$ cat config.mk
export PLATFORM = asap7
export DESIGN_NAME = mem_bus_interface_flat
export DESIGN_NICKNAME = d
export VERILOG_FILES = /design/src/rtl/bus_pkg.sv /design/src/rtl/mem_bus_interface_if.sv /design/src/rtl/bus_timeout_counter.sv /design/src/rtl/mem_bus_interface.sv /design/src/flat_wrapper.sv
export SDC_FILE = /design/constraint.sdc
export NUM_CORES = 1
export LEC_CHECK = 0
export BUFFER_PORTS_ARGS = -buffer_cell BUFx2_ASAP7_75t_R
export CORE_UTILIZATION = 45
export CORNER = TC
export CTS_BUF_LIST = BUFx16f_ASAP7_75t_R
export CTS_CLUSTER_SIZE = 40
export DETAILED_ROUTE_END_ITERATION = 7
export PLACE_DENSITY = 0.78
export SLEW_MARGIN = 10
export SYNTH_ARGS = -nofsm -noshare
export SYNTH_HDL_FRONTEND = slang
export SYNTH_SLANG_ARGS = --single-unit
$ cat constraint.sdc
# times in ps, capacitances in fF
create_clock -name clk -period 1370 [get_ports clk]
set_clock_uncertainty 10 [all_clocks]
set_input_delay 68.5 -clock clk [delete_from_list [all_inputs] [get_ports clk]]
set_output_delay 68.5 -clock clk [all_outputs]
set_load 5 [all_outputs]
$ cat src/rtl/bus_pkg.sv
// bus_pkg
// Shared definitions for the CPU-to-memory bus bridge: the bridge FSM state
// encoding and the mask that turns a CPU byte address into a bus word address.
// No ports; imported by the bridge top and its testbench.
package bus_pkg;

    typedef enum logic [1:0] {
        IDLE = 2'd0,
        BUS  = 2'd1,
        DONE = 2'd2
    } bus_state_t;

    localparam logic [31:0] WORD_ALIGN_MASK = 32'hFFFF_FFFC;

    function automatic logic [31:0] word_align(input logic [31:0] addr);
        return addr & WORD_ALIGN_MASK;
    endfunction

endpackage

$ cat src/rtl/mem_bus_interface_if.sv
// mem_bus_interface_if
// Memory-side bus bundle between the bridge (master) and a memory responder
// (slave).
//   address     : word-aligned bus address        (master -> slave)
//   read/write  : one-hot bus strobes              (master -> slave)
//   writedata   : write data                       (master -> slave)
//   byteenable  : active byte lanes                (master -> slave)
//   waitrequest : responder not ready, hold strobe (slave -> master)
//   readdata    : read data, valid when not waiting (slave -> master)
interface mem_bus_interface_if;

    logic [31:0] address;
    logic        read;
    logic        write;
    logic [31:0] writedata;
    logic [3:0]  byteenable;
    logic        waitrequest;
    logic [31:0] readdata;

    modport master (
        output address,
        output read,
        output write,
        output writedata,
        output byteenable,
        input  waitrequest,
        input  readdata
    );

    modport slave (
        input  address,
        input  read,
        input  write,
        input  writedata,
        input  byteenable,
        output waitrequest,
        output readdata
    );

endinterface

$ cat src/rtl/bus_timeout_counter.sv
// bus_timeout_counter
// Counts consecutive cycles in which the responder holds waitrequest high.
//   clk      : clock
//   reset    : asynchronous active-high reset, clears the count
//   clear    : synchronous clear (used whenever the wait streak is broken)
//   count_en : this cycle is a waiting bus cycle
//   expired  : this waiting cycle is the WAIT_LIMIT-th in a row
module bus_timeout_counter #(
    parameter int WAIT_LIMIT = 1023
) (
    input  logic clk,
    input  logic reset,
    input  logic clear,
    input  logic count_en,
    output logic expired
);

    localparam int CW = $clog2(WAIT_LIMIT + 1);
    localparam logic [CW-1:0] LAST_WAIT = CW'(WAIT_LIMIT - 1);

    logic [CW-1:0] count;

    // Count waiting cycles; the streak restarts whenever clear is seen.
    always_ff @(posedge clk or posedge reset) begin
        if (reset) begin
            count <= '0;
        end else if (clear) begin
            count <= '0;
        end else if (count_en) begin
            count <= count + CW'(1);
        end
    end

    // Expiry is flagged during the limit-th waiting cycle itself, so the
    // bridge leaves the bus at the edge that ends that cycle.
    always_comb begin
        expired = count_en && (count == LAST_WAIT);
    end

endmodule

$ cat src/rtl/mem_bus_interface.sv
// mem_bus_interface
// Bridges a single-outstanding CPU request port onto a waitrequest-style
// memory bus, stalling the CPU until the bus transaction completes or
// times out.
//   clk, reset                    : clock, asynchronous active-high reset
//   req_valid/req_write/req_addr  : CPU request (held stable while stall=1)
//   req_wdata/req_byteenable      : CPU write data and byte lanes
//   stall                         : freezes CPU state update
//   rsp_valid/rsp_rdata/rsp_err   : one-cycle completion pulse, read data,
//                                   timeout flag
//   mem                           : bus master side (address, strobes,
//                                   writedata, byteenable, waitrequest,
//                                   readdata)
module mem_bus_interface #(
    parameter int WAIT_LIMIT = 1023
) (
    input  logic                       clk,
    input  logic                       reset,
    input  logic                       req_valid,
    input  logic                       req_write,
    input  logic [31:0]                req_addr,
    input  logic [31:0]                req_wdata,
    input  logic [3:0]                 req_byteenable,
    output logic                       stall,
    output logic                       rsp_valid,
    output logic [31:0]                rsp_rdata,
    output logic                       rsp_err,
    mem_bus_interface_if.master        mem
);

    import bus_pkg::*;

    bus_state_t  state;
    bus_state_t  next_state;

    logic [31:0] address_q;
    logic [31:0] writedata_q;
    logic [3:0]  byteenable_q;
    logic        write_q;

    logic        accept;
    logic        skip;
    logic        expired;
    logic        tmo_clear;
    logic        tmo_count_en;

    // A request with no byte lanes never touches the bus.
    assign accept = (state == IDLE) && req_valid && (req_byteenable != 4'b0000);
    assign skip   = (state == IDLE) && req_valid && (req_byteenable == 4'b0000);

    assign tmo_count_en = (state == BUS) && mem.waitrequest;
    assign tmo_clear    = (state != BUS) || !mem.waitrequest;

    bus_timeout_counter #(
        .WAIT_LIMIT (WAIT_LIMIT)
    ) u_timeout (
        .clk      (clk),
        .reset    (reset),
        .clear    (tmo_clear),
        .count_en (tmo_count_en),
        .expired  (expired)
    );

    // State register.
    always_ff @(posedge clk or posedge reset) begin
        if (reset) begin
            state <= IDLE;
        end else begin
            state <= next_state;
        end
    end

    // Next-state logic; DONE always lasts exactly one cycle so a request
    // held through DONE is only taken once the bridge is back in IDLE.
    always_comb begin
        next_state = state;
        unique case (state)
            IDLE: begin
                if (accept) begin
                    next_state = BUS;
                end else if (skip) begin
                    next_state = DONE;
                end
            end
            BUS: begin
                if (!mem.waitrequest || expired) begin
                    next_state = DONE;
                end
            end
            DONE:    next_state = IDLE;
            default: next_state = IDLE;
        endcase
    end

    // Outputs decoded from state; stall is forced low during reset so the
    // CPU is not frozen by the bridge while everything is being reset.
    always_comb begin
        stall     = !reset && (((state == IDLE) && req_valid) || (state == BUS));
        rsp_valid = (state == DONE);
        mem.read  = (state == BUS) && !write_q;
        mem.write = (state == BUS) && write_q;
    end

    // Request capture; the copies stay put through BUS and afterwards, so
    // the bus fields keep their last values between transactions.
    always_ff @(posedge clk or posedge reset) begin
        if (reset) begin
            address_q    <= '0;
            writedata_q  <= '0;
            byteenable_q <= '0;
            write_q      <= 1'b0;
        end else if (accept) begin
            address_q    <= word_align(req_addr);
            writedata_q  <= req_wdata;
            byteenable_q <= req_byteenable;
            write_q      <= req_write;
        end
    end

    assign mem.address    = address_q;
    assign mem.writedata  = writedata_q;
    assign mem.byteenable = byteenable_q;

    // Response capture; read data is kept across writes and skipped
    // requests, while a timeout zeroes it so stale data is never mistaken
    // for a result.
    always_ff @(posedge clk or posedge reset) begin
        if (reset) begin
            rsp_rdata <= '0;
            rsp_err   <= 1'b0;
        end else if (skip) begin
            rsp_err <= 1'b0;
        end else if (state == BUS) begin
            if (!mem.waitrequest) begin
                rsp_err <= 1'b0;
                if (!write_q) begin
                    rsp_rdata <= mem.readdata;
                end
            end else if (expired) begin
                rsp_err   <= 1'b1;
                rsp_rdata <= '0;
            end
        end
    end

endmodule

$ cat src/flat_wrapper.sv
// flat-port wrapper written by rule: the top's interface ports become plain ports
module mem_bus_interface_flat import bus_pkg::*;
#(
    parameter int WAIT_LIMIT = 1023
)
  (clk, reset, req_valid, req_write, req_addr, req_wdata, req_byteenable, stall, rsp_valid, rsp_rdata, rsp_err, mem_address, mem_read, mem_write, mem_writedata, mem_byteenable, mem_waitrequest, mem_readdata);
  mem_bus_interface_if mem_i ();
  input  logic clk;
  input  logic reset;
  input  logic req_valid;
  input  logic req_write;
  input  logic [31:0] req_addr;
  input  logic [31:0] req_wdata;
  input  logic [3:0] req_byteenable;
  output logic stall;
  output logic rsp_valid;
  output logic [31:0] rsp_rdata;
  output logic rsp_err;
  output wire logic [$bits(mem_i.address)-1:0] mem_address;
  output wire logic [$bits(mem_i.read)-1:0] mem_read;
  output wire logic [$bits(mem_i.write)-1:0] mem_write;
  output wire logic [$bits(mem_i.writedata)-1:0] mem_writedata;
  output wire logic [$bits(mem_i.byteenable)-1:0] mem_byteenable;
  input wire logic [$bits(mem_i.waitrequest)-1:0] mem_waitrequest;
  input wire logic [$bits(mem_i.readdata)-1:0] mem_readdata;
  assign mem_address = mem_i.address;
  assign mem_read = mem_i.read;
  assign mem_write = mem_i.write;
  assign mem_writedata = mem_i.writedata;
  assign mem_byteenable = mem_i.byteenable;
  assign mem_i.waitrequest = mem_waitrequest;
  assign mem_i.readdata = mem_readdata;
  mem_bus_interface #(.WAIT_LIMIT(WAIT_LIMIT)) u_core (.clk(clk), .reset(reset), .req_valid(req_valid), .req_write(req_write), .req_addr(req_addr), .req_wdata(req_wdata), .req_byteenable(req_byteenable), .stall(stall), .rsp_valid(rsp_valid), .rsp_rdata(rsp_rdata), .rsp_err(rsp_err), .mem(mem_i));
endmodule
Yosys cells after proc, flatten, opt, wreduce, memory -nomap -nowiden. Index checks and enable logic that the tools add are counted.

Word-level logic and storage cells: 54. Bits in registers: 112. Output and inout port bits: 105. Bits of input ports: 105.

Equal/unequal tests: 9. Bitwise operators: 1. Multiplexer cells: 13. Reductions and logical operators: 22. Add/subtract/negate cells: 1.

Operators with widths (count): $mux 32 (3); $mux 10 (2); $add 10x1->10 const B (1); $eq 10x10->1 const B (1); $logic_and 1x1->1 (8); $mux 2 (3); $ne 3x1->1 const B (2); $logic_not 4->1 (1); $mux 1 (4); $ne 2x1->1 const B (2); $ne 2x2->1 const B (2); $pmux 2 s2 (1); $reduce_and 2->1 (2); $reduce_and 4->1 (1); $reduce_bool 2->1 (2); $reduce_bool 4->1 (1); $logic_not 1->1 (3); $logic_or 1x1->1 (3); $eq 2x1->1 const B (1); $eq 2x2->1 const B (1); $logic_not 2->1 (1); $not 1->1 (1).

Depth between registers and ports, before layout. Gate-level depths: netlist of run 1.

Depth in word-level cells: 7. Gate-level depth with buffers: 6. Mapped depth without buffers: 4.

Modules after synthesis. Synthesis of run 1 repeated with hierarchy kept, for this count alone.

Cell total of the unflattened synthesis: 486. Area total of the unflattened synthesis: 74.664 µm².

Modules (own cells, without submodules): mem_bus_interface (sequential area each 38.666 µm², instances 1, cells each 418, area each 64.779 µm²); bus_timeout_counter (sequential area each 3.791 µm², instances 1, cells each 68, area each 9.885 µm²).

Worst setup path after synthesis of run 1. Ideal clock, no wire load.

Path type: input to output. Start: input reset. End: output stall. Path buffers: 0. Arrival time: 510.5 ps. Data required time: 1291.5 ps. Stages on the path: 2. Setup slack: 781.0 ps. Cell sequence: INVx1 OA211x2.

Cells in the longest elaborated chain, start to end: 2.

Ends and longest elaborated chain: start: declaration (line flat_wrapper.sv:9) `input logic reset;`; $logic_not 1->1 (no source line); $logic_and 1x1->1 (line mem_bus_interface.sv:98) `stall = !reset && (((state == IDLE) && req_valid) || (state == BUS));`; end: declaration (line flat_wrapper.sv:15) `output logic stall;`.

Every way passes these cells.

Final worst setup path of run 1.
Start: register u_core.state[1]. End: register u_core.address_q[15] (netlist: u_core.mem.address[15]).

Cells in the longest elaborated chain, start to end: 3.

Ends and longest elaborated chain: start: declaration (line mem_bus_interface.sv:33) `bus_state_t state;`; start signal: assignment (line mem_bus_interface.sv:69) `state <= next_state;`; $logic_not 2->1 (line mem_bus_interface.sv:48) `assign accept = (state == IDLE) && req_valid && (req_byteenable != 4'b0000);`; $logic_and 1x1->1 (2 in series) (line mem_bus_interface.sv:48); end signal: assignment (line mem_bus_interface.sv:113) `address_q <= word_align(req_addr);`; end: declaration (line mem_bus_interface.sv:36) `logic [31:0] address_q;`.

Every way passes these cells. A chain may end at the register's enable or synchronous reset.

==> out/qor.csv, run 1 <==
stage,metric,value,unit
logic_synthesis,synth-seq-cells,112,
floorplanning,ios,210,
power_and_ir_drop,power.internal,0.298,mW
setup_path,crit_buf_inv,2,
logic_synthesis,synth_compound_area_share,23.0,%
timing,period_share,36.3,%
setup_path,path_cells,AND3x1 > BUFx3 > NAND2x1 > BUFx3 > OA21x2,
finish,areaGrowthSynthToFinish,31.8,%
placed_design,dp_hpwl,1.17,mm
power_and_ir_drop,p_clk_share,16.9,%
power_and_ir_drop,p_sw,0.197,mW
placed_design,gp_congestion,0.569,
finish,area.sequential,42.5,um^2
power_and_ir_drop,leakagePower,63.9,nW
floorplanning,die_h,14.8,um
finish,num-fill-cells,884,
floorplanning,fp.dieW,14.8,um
timing,tightest_slew,239,ps
clocking,clk_latency,49,ps
detailed_routing,wl_per_cell,1.85,um
logic_synthesis,yosys.area_share.adder,0,%
setup_path,endpoint_kind,flip-flop,
timing,finalHoldViolCount,0,
finish,fin_area,97.5,um^2
timing,rsz0062_at_grt,no,
clocking,cts_max_level,3,
timing,fin_crit,497,ps
detailed_routing,vias_per_cell,6.24,
detailed_routing,remaining_drc_errors,0,
run_status,run_status,finished clean,
logic_synthesis,synth-main-ff-cell,DFFASRHQNx1,
clocking,path_clk_slew,15,ps
setup_path,critical-path-max-stage-delay,125,ps
setup_path,arrival,515,ps
timing,slew_violations,0,
finish,final_nets,902,
detailed_routing,wirelength,1.66,mm
logic_synthesis,synth_xor_area_share,0.650,%
logic_synthesis,synth_comb_area_leader,compound AO/OA/AOI/OAI gates,
logic_synthesis,synth_cell_type_count,23,
setup_path,path_class,flip-flop to flip-flop,
power_and_ir_drop,irDropWorstVdd,1.26,mV
floorplanning,rows,47,
clocking,cts_setup_buffers,0,
finish,multi_input_area,24.0,um^2
grt,grt_pass1_vias,5209,
floorplanning,core,162,um^2
logic_synthesis,syn_area,74.0,um^2
setup_path,cpMaxStageDelayCell,NAND2x1,
finish,final_common_cell,BUFx2,
setup_path,cp_top_family,simple AND/OR/NAND/NOR gates,
detailed_routing,dr.first_iter.drc_count,283,
clocking,cts_buffers,9,
clocking,cts_root_buf,BUFx16f,
grt,grtUsageTotal,9.12,%
finish,fin_cells,896,
detailed_routing,drt_first_pass_iters,4,
finish,final_cell_mix,"BUFx2, DFFASRHQNx1, TIEHIx1",
clocking,clock_sinks,112,
timing,timing.setup.tns,0,ps
detailed_routing,postRouteAntennaNets,0,
timing,slew_headroom,25.4,%
setup_path,cp-start-kind,flip-flop,
clocking,cts_tree,built,
power_and_ir_drop,p_per_area,5070,nW/um^2
placed_design,io_buffers,205,
floorplanning,dieArea,220,um^2
grt,grt_pass1_wl,2.60,mm
logic_synthesis,yosys_warnings,1,
min_path,hold_path_class,input port to flip-flop,
grt,overflow,0,
timing,hold_slack,31.4,ps
placed_design,placed_cell_area,94.1,um^2
clocking,clock_path_buffers,2,
finish,diodes,0,
grt,grt_start_max_net_pins,69,
setup_path,cp_common_cell,BUFx3,
finish,drive_gt1_share,38.0,%
power_and_ir_drop,switching_share,39.8,%
logic_synthesis,async_flop_share,100,%
clocking,postCtsHoldBufs,0,
detailed_routing,vias,5594,
floorplanning,initial_core_util,45.6,%
setup_path,required,1388,ps
job,maxCapViolations,0,
power_and_ir_drop,combinationalPowerShare,48.6,%
logic_synthesis,synth_simple_gate_area_share,8.73,%
clocking,cts_resized,0,
power_and_ir_drop,pwr-share-seq,34.4,%
timing,fmax,2.01,GHz
logic_synthesis,avgSynthCellArea,0.148,um^2
logic_synthesis,synthCells,501,
logic_synthesis,synth-seq-area-share,57.4,%
setup_path,path_max_fanout,68,
placed_design,place_inst,880,
timing,setup_viol,0,
-- cell families after synthesis --
family | Yosys count
other | 2
AO/OA/AOI/OAI | 170
buffers and inverters | 142
flip-flops | 112
AND/OR/NAND/NOR | 72
XOR/XNOR | 3
-- sequential cells by signal, indices dropped and copies added, names as in the netlist --
name	cells
u_core.state	2
u_core.mem.writedata	32
u_core.mem.byteenable	4
u_core.rsp_err	1
u_core.rsp_rdata	32
u_core.write_q	1
u_core.u_timeout.count	10
u_core.mem.address	30
-- synthesized netlist by cell type (2+ instances only) --
cell type | instances | area, um^2
AND2x2 | 5 | 0.437
AND3x1 | 9 | 0.787
AO21x1 | 65 | 5.69
AO22x1 | 2 | 0.262
AO32x1 | 32 | 3.73
BUFx2 | 34 | 2.48
BUFx6f | 3 | 0.437
DFFASRHQNx1 | 112 | 42.5
INVx1 | 105 | 4.59
NAND2x1 | 7 | 0.612
NOR2x1 | 34 | 2.97
OA211x2 | 2 | 0.233
OA21x2 | 65 | 6.63
OAI21x1 | 4 | 0.467
OR2x2 | 3 | 0.262
OR3x1 | 7 | 0.612
OR4x1 | 3 | 0.306
OR5x1 | 2 | 0.233
XOR2x2 | 3 | 0.481
-- routing by layer --
layer	share of wire [%]	vias up	global-route usage, %	wire (um)
M1	-	2111	-	-
M2	34	2925	19.6	569
M7	0	-	0	0
M5	9.8	0	6.11	162
M4	9.3	163	2.80	155
M6	0	0	0	0
M3	47	395	16.9	771
-- worst register-to-register path: cells and delay by family, from the launching register on --
family / cells / stage delay (ps)
DFF: 1 / 79
AOI/OAI and AO/OA: 1 / 60
and+or+nand+nor: 2 / 201
buffers and inverters: 2 / 127
-- per-stage QoR --
| stage | total power [mW] | util, % | setup slack [ps] |
|---|---|---|---|
| 6_report | 0.495 | 60.0 | 873 |
| 5_1_grt | 0.510 | 60.0 | 871 |
| 4_1_cts | 0.497 | 60.0 | 913 |
| 3_5_place_dp | 0.414 | 58.0 | 914 |
| 3_3_place_gp | 0.412 | 58.0 | 913 |
| 2_1_floorplan | 0.353 | - | 781 |
-- cell type report --
type	count	share of cell area (%)
clock inverters	7	0.493
inverters	105	4.74
tie cells	114	5.11
repair buffers	210	15.8
clock buffers	9	2.96
multi-input cells	245	24.6
flip-flops and latches	112	43.5
well taps	94	2.81
-- path summary, 6_finish.rpt --
| kind | from | to | slack [ps] | depth (start not counted) |
|---|---|---|---|---|
| worst max-delay path | u_core.state[1]$_DFFE_PP0P_ | u_core.mem.address[15]$_DFFE_PP0P_ | 873 | 5 |
| worst min-delay path | req_wdata[22] | u_core.mem.writedata[22]$_DFFE_PP0P_ | 31 | 2 |
| worst max register to register | u_core.state[1]$_DFFE_PP0P_ | u_core.mem.address[15]$_DFFE_PP0P_ | 873 | 5 |
| worst min register to register | u_core.mem.byteenable[0]$_DFFE_PP0P_ | u_core.mem.byteenable[0]$_DFFE_PP0P_ | 60 | 2 |
| max in group asynchronous | reset | u_core.mem.address[11]$_DFFE_PP0P_ | 1139 | 3 |
| min in group asynchronous | reset | u_core.rsp_rdata[7]$_DFFE_PP0P_ | 38 | 2 |
-- power by group through the flow --
| stage | clock, mW | sequential (mW) | combinational, mW |
|---|---|---|---|
| global route | 0.0876 | 0.172 | 0.250 |
| global placement | 0 | 0.172 | 0.241 |
| finish | 0.0838 | 0.170 | 0.241 |
| floorplan | 0 | 0.171 | 0.182 |
| CTS | 0.0847 | 0.171 | 0.242 |
| detailed placement | 0 | 0.172 | 0.242 |
Note: power is estimated with default switching activity, not from simulation.
==> inputs of run 2 (changes only) <==
--- a/config.mk
+++ b/config.mk
@@ -5,13 +5,14 @@
 export SDC_FILE = /design/constraint.sdc
 export NUM_CORES = 1
 export LEC_CHECK = 0
+export ABC_AREA = 1
 export BUFFER_PORTS_ARGS = -buffer_cell BUFx2_ASAP7_75t_R
 export CORE_UTILIZATION = 45
 export CORNER = TC
 export CTS_BUF_LIST = BUFx16f_ASAP7_75t_R
 export CTS_CLUSTER_SIZE = 40
 export DETAILED_ROUTE_END_ITERATION = 7
-export PLACE_DENSITY = 0.78
+export PLACE_DENSITY = 0.8
 export SLEW_MARGIN = 10
 export SYNTH_ARGS = -nofsm -noshare
 export SYNTH_HDL_FRONTEND = slang
==> constraint.sdc (replaced) <==
# times in ps, capacitances in fF
create_clock -name clk -period 450 [get_ports clk]
set_clock_uncertainty 10 [all_clocks]
set_input_delay 22.5 -clock clk [delete_from_list [all_inputs] [get_ports clk]]
set_output_delay 22.5 -clock clk [all_outputs]
set_load 5 [all_outputs]
==> out/qor.csv, run 2 <==
stage,metric,value,unit
setup_path,required,460,ps
finish,diodes,0,
job,maxCapViolations,0,
clocking,cts_resized,0,
grt,use_m4,4.14,%
timing,fmax,2.83,GHz
run_status,run_status,finished clean,
grt,grt_start_max_net_pins,87,
timing,slew_headroom,21.3,%
logic_synthesis,synth-main-ff-cell,DFFASRHQNx1,
finish,final_cell_mix,"BUFx2, INVx1, DFFASRHQNx1, TIEHIx1, NOR2x1",
finish,final_common_cell,BUFx2,
power_and_ir_drop,leakagePower,76.6,nW
placed_design,dp_hpwl,1.21,mm
clocking,cts_max_level,3,
placed_design,gp_congestion,0.559,
timing,fin_crit,353,ps
logic_synthesis,synth_cell_type_count,23,
placed_design,io_buffers,205,
timing,rsz0062_at_grt,no,
timing,slew_violations,0,
grt,overflow,0,
detailed_routing,dr.first_iter.drc_count,148,
clocking,cts_tree,built,
grt,grt_pass1_vias,5777,
clocking,cts_setup_buffers,0,
logic_synthesis,netlist_top_cells_area,"DFFASRHQNx1, AOI21x1, NOR2x1",
detailed_routing,vias_per_cell,5.76,
logic_synthesis,syn_area,78.1,um^2
clocking,cts_root_buf,BUFx16f,
placed_design,placed_cell_area,98.9,um^2
clocking,path_clk_slew,15,ps
logic_synthesis,synth-seq-cells,112,
finish,fin_cells,1069,
setup_path,endpoint_kind,flip-flop,
grt,grt_pass1_wl,2.79,mm
logic_synthesis,synth.most_common_cell,INVx1,
timing,tightest_slew,252,ps
timing,timing.setup.tns,0,ps
logic_synthesis,synth_top_area_cell,DFFASRHQNx1,
grt,grt_use_m2,21.3,%
detailed_routing,wirelength,1.76,mm
power_and_ir_drop,p_per_area,12900,nW/um^2
timing,setup_viol,0,
clocking,postCtsHoldBufs,111,
floorplanning,fp.dieW,15.2,um
min_path,hold_path_class,input port to flip-flop,
finish,final_nets,1073,
logic_synthesis,async_flop_share,100,%
setup_path,path_max_fanout,86,
power_and_ir_drop,irDropWorstVdd,3.83,mV
clocking,clock_sinks,112,
logic_synthesis,synth-seq-area-share,54.3,%
setup_path,arrival,363,ps
detailed_routing,remaining_drc_errors,0,
logic_synthesis,yosys_warnings,1,
setup_path,reg2regPathDepth,5,
floorplanning,ios,210,
grt,use_m3,17.1,%
detailed_routing,vias,6158,
floorplanning,core,170,um^2
finish,fin_area,111,um^2
detailed_routing,wl_per_cell,1.65,um
detailed_routing,postRouteAntennaNets,0,
finish,areaGrowthSynthToFinish,41.9,%
logic_synthesis,avgSynthCellArea,0.143,um^2
logic_synthesis,synthTopCellsByCount,"INVx1, DFFASRHQNx1, NOR2x1, AOI21x1, OAI21x1",
finish,drive_gt1_share,36.8,%
setup_path,cp-start-kind,flip-flop,
logic_synthesis,netlist.area_leader.share,54.3,%
floorplanning,rows,48,
logic_synthesis,synthCells,548,
clocking,clock_path_buffers,2,
grt,grt.busiest_layer,M2,
timing,finalHoldViolCount,0,
clocking,cts_buffers,9,
clocking,clk_latency,49,ps
setup_path,path_class,flip-flop to flip-flop,
finish,final_core_util,65.2,%
floorplanning,initial_core_util,46.0,%
floorplanning,dieArea,230,um^2
detailed_routing,drt_first_pass_iters,3,
min_path,worstHoldPathCells,4,
placed_design,place_inst,939,
floorplanning,die_h,15.2,um
timing,period_share,78.5,%
grt,grtUsageTotal,9.33,%
-- run 2: cell count changes in the layout (fill, tap and decap cells not counted), moves of 3 or more --
| cell | previous run | this run |
|---|---|---|
| OAI21x1 | 4 | 34 |
| OR4x1 | 3 | 33 |
| OR3x1 | 7 | 0 |
| NOR2x1 | 34 | 82 |
| NAND2x1 | 7 | 12 |
| AND3x1 | 9 | 5 |
| AO32x1 | 32 | 0 |
| AOI21x1 | 0 | 68 |
| OA21x2 | 65 | 2 |
| BUFx2 | 205 | 319 |
| OR2x2 | 3 | 0 |
| AO21x1 | 65 | 4 |
| INVx1 | 105 | 147 |
-- run 2: area by class of cell --
type                       instances  area [um^2]
clock inverter                     7        0.875
clock buffer                       9         2.89
tie                              114         4.99
timing repair buffer             327         24.1
fill                             756         59.1
inverter                         150         6.62
multi-input combinational        254         26.2
tap                               96         2.80
sequential                       112         42.5
-- run 2: cells by family (layout without fill, tap and decap cells) --
family                 count (synthesis)  count (layout)  synth area share, %
buffers and inverters                180             493                 12.0
AND/OR/NAND/NOR                      144             144                 17.2
flip-flops                           112             112                 54.3
AO/OA/AOI/OAI                        109             109                 16.1
other                                  2             114                0.112
XOR/XNOR                               1               1                0.205
-- run 2: where the power goes --
part           switching (mW)  internal, mW  total (mW)
combinational           0.435         0.213       0.648
clock                   0.121         0.146       0.267
sequential             0.0862         0.429       0.515
total                   0.642         0.788        1.43
-- run 2: per-stage QoR --
stage / hold slack (ps) / setup slack [ps] / total power [mW]
after floorplan: 18.4 / 118 / 0.985
after global placement: 36.2 / 158 / 1.14
final: 0.216 / 97.0 / 1.43
after detailed placement: 36.7 / 156 / 1.15
after global routing: 0.217 / 97.6 / 1.47
after CTS: 0.0162 / 112 / 1.43
-- run 2: path summary, 6_finish.rpt --
path                                                  from  slack (ps)                              endpoint
setup / recovery               u_core.state[1]$_DFFE_PP0P_          97   u_core.mem.writedata[2]$_DFFE_PP0P_
min in group asynchronous                            reset           8      u_core.rsp_rdata[20]$_DFFE_PP0P_
hold / removal                               req_wdata[10]         0.2  u_core.mem.writedata[10]$_DFFE_PP0P_
hold reg to reg            u_core.rsp_rdata[4]$_DFFE_PP0P_          46       u_core.rsp_rdata[4]$_DFFE_PP0P_
max in group asynchronous                            reset         288  u_core.mem.byteenable[2]$_DFFE_PP0P_
setup reg to reg               u_core.state[1]$_DFFE_PP0P_          97   u_core.mem.writedata[2]$_DFFE_PP0P_
-- run 2: routing by layer --
metal	share of wire [%]	wire [um]
M2	34	600
M3	45	801
M4	15	261
M5	5.6	98
M6	0	0
M7	0	0
-- run 2: worst max-delay path: stages, from the launching register on --
cell	delay, ps
DFFASRHQNx1	74
AND3x1	40
NAND2x2	25
BUFx10	37
NOR2x1	39
AOI21x1	21
==> inputs of run 3 (changes only) <==
==> constraint.sdc (replaced) <==
# times in ps, capacitances in fF
create_clock -name clk -period 290 [get_ports clk]
set_clock_uncertainty 10 [all_clocks]
set_input_delay 14.5 -clock clk [delete_from_list [all_inputs] [get_ports clk]]
set_output_delay 14.5 -clock clk [all_outputs]
set_load 5 [all_outputs]
==> out/qor.csv, run 3 (same netlist as run 2, synthesis figures left out) <==
stage,metric,value,unit
job,maxCapViolations,0,
placed_design,gp_congestion,0.561,
finish,final_nets,1129,
clocking,cts_resized,0,
floorplanning,initial_core_util,46.0,%
clocking,cts_tree,built,
finish,num-fill-cells,762,
timing,finalHoldViolCount,2,
setup_path,path_cells,AND3x1 > BUFx3 > NOR2x1 > NOR2x1 > BUFx2,
clocking,clk_latency,50,ps
finish,drive_gt1_share,40.2,%
floorplanning,die_h,15.2,um
detailed_routing,wl_m3,910,um
clocking,clock_path_buffers,2,
grt,grt_pass1_vias,6355,
detailed_routing,drt_first_pass_iters,4,
timing,timing.setup.tns,0,ps
detailed_routing,dr.first_iter.drc_count,118,
finish,fin_cells,1125,
finish,final_common_cell,BUFx2,
setup_path,arrival,254,ps
detailed_routing,wl_per_cell,1.66,um
detailed_routing,vias,6486,
grt,grt_start_max_net_pins,46,
clocking,cts_max_level,3,
floorplanning,fp.dieW,15.2,um
clocking,path_clk_slew,15,ps
detailed_routing,vias_per_cell,5.77,
clocking,clock_sinks,112,
timing,fmax,3.60,GHz
timing,slew_headroom,53.0,%
timing,hold_slack,-1.00,ps
floorplanning,core,170,um^2
clocking,cts_buffers,9,
grt,grtUsageTotal,10.2,%
timing,period_share,95.9,%
setup_path,critical-path-max-stage-delay,72,ps
min_path,hold_path_class,input port to async pin,
timing,setup_viol,0,
clocking,cts_root_buf,BUFx16f,
detailed_routing,m2_length,622,um
finish,final_cell_mix,"BUFx2, INVx1, DFFASRHQNx1, TIEHIx1, NOR2x1",
detailed_routing,postRouteAntennaNets,0,
placed_design,dp_hpwl,1.25,mm
floorplanning,rows,48,
grt,grt_pass1_wl,3.04,mm
placed_design,placed_cell_area,99.6,um^2
run_status,violations,negative hold slack,
power_and_ir_drop,leakagePower,81.3,nW
finish,diodes,0,
detailed_routing,wirelength,1.87,mm
finish,multi_input_area,26.2,um^2
setup_path,endpoint_kind,output port,
setup_path,path_class,flip-flop to output port,
timing,fin_crit,278,ps
placed_design,place_inst,944,
setup_path,cpMaxStageDelayCell,DFFASRHQNx1,
setup_path,required,266,ps
timing,tightest_slew,150,ps
floorplanning,dieArea,230,um^2
finish,area.sequential,42.5,um^2
setup_path,cp-start-kind,flip-flop,
detailed_routing,remaining_drc_errors,0,
grt,overflow,0,
detailed_routing,wl_m4,247,um
floorplanning,ios,210,
power_and_ir_drop,p_per_area,19400,nW/um^2
timing,rsz0062_at_grt,no,
timing,slew_violations,0,
placed_design,io_buffers,205,
setup_path,cp_common_cell,NOR2x1,
finish,fin_area,115,um^2
run_status,run_status,"complete, but fails checks",
finish,areaGrowthSynthToFinish,47.7,%
power_and_ir_drop,irDropWorstVdd,5.81,mV
setup_path,path_max_fanout,4,
[run 3: cell count changes in the layout (fill, tap and decap cells not counted), sizes merged]
| cell | previous run | this run |
|---|---|---|
| BUF | 336 | 392 |
[run 3: timing repair]
item                      in CTS  in global routing
hold endpoints to repair     140                  0
hold buffers                 165                  0
setup buffers                  0                  0
[run 3: stage by stage]
| stage | utilization, % | setup slack (ps) | power (mW) |
|---|---|---|---|
| floorplan | - | 28.8 | 1.53 |
| global placement | 58.6 | 18.9 | 1.78 |
| detailed placement | 58.6 | 15.1 | 1.79 |
| CTS | 67.9 | 13.7 | 2.24 |
| global route | 67.9 | 2.25 | 2.31 |
| finish | 67.9 | 11.9 | 2.24 |
[run 3: layout make-up]
type / count / area share, %
sequential: 112 / 36.8
timing repair buffer: 383 / 24.8
clock inverter: 7 / 0.758
tie: 114 / 4.32
multi-input combinational: 254 / 22.7
clock buffer: 9 / 2.50
inverter: 150 / 5.73
tap: 96 / 2.43
[run 3: power breakdown]
group | internal, mW | total [mW] | switching (mW)
combinational | 0.342 | 1.03 | 0.685
sequential | 0.666 | 0.802 | 0.137
clock | 0.227 | 0.413 | 0.186
total | 1.24 | 2.24 | 1.01
[run 3: worst max-delay path: cells and delay by family, from the launching register on]
family | cells | cell delay [ps]
buffers and inverters | 2 | 55
and+or+nand+nor | 3 | 75
DFF | 1 | 72
[run 3: path summary, 6_finish.rpt]
kind,start,endpoint,slack (ps),cells after the start
worst max-delay path,u_core.state[1]$_DFFE_PP0P_,stall,12,5
worst min-delay path,reset,u_core.rsp_rdata[26]$_DFFE_PP0P_,-1,3
worst max register to register,u_core.state[1]$_DFFE_PP0P_,u_core.state[1]$_DFFE_PP0P_,13,6
worst min register to register,u_core.rsp_rdata[0]$_DFFE_PP0P_,u_core.rsp_rdata[0]$_DFFE_PP0P_,46,1
max in group asynchronous,reset,u_core.mem.writedata[28]$_DFFE_PP0P_,153,4
min in group clk,mem_readdata[9],u_core.rsp_rdata[9]$_DFFE_PP0P_,2,5
[run 3: routing by layer]
metal / global-route usage [%] / vias up / share of wire, %
M1: - / 2487 / -
M2: 22.1 / 3410 / 33
M3: 20.3 / 488 / 49
M4: 3.88 / 101 / 13
M5: 3.70 / 0 / 4.9
M6: 0 / 0 / 0
M7: 0 / - / 0
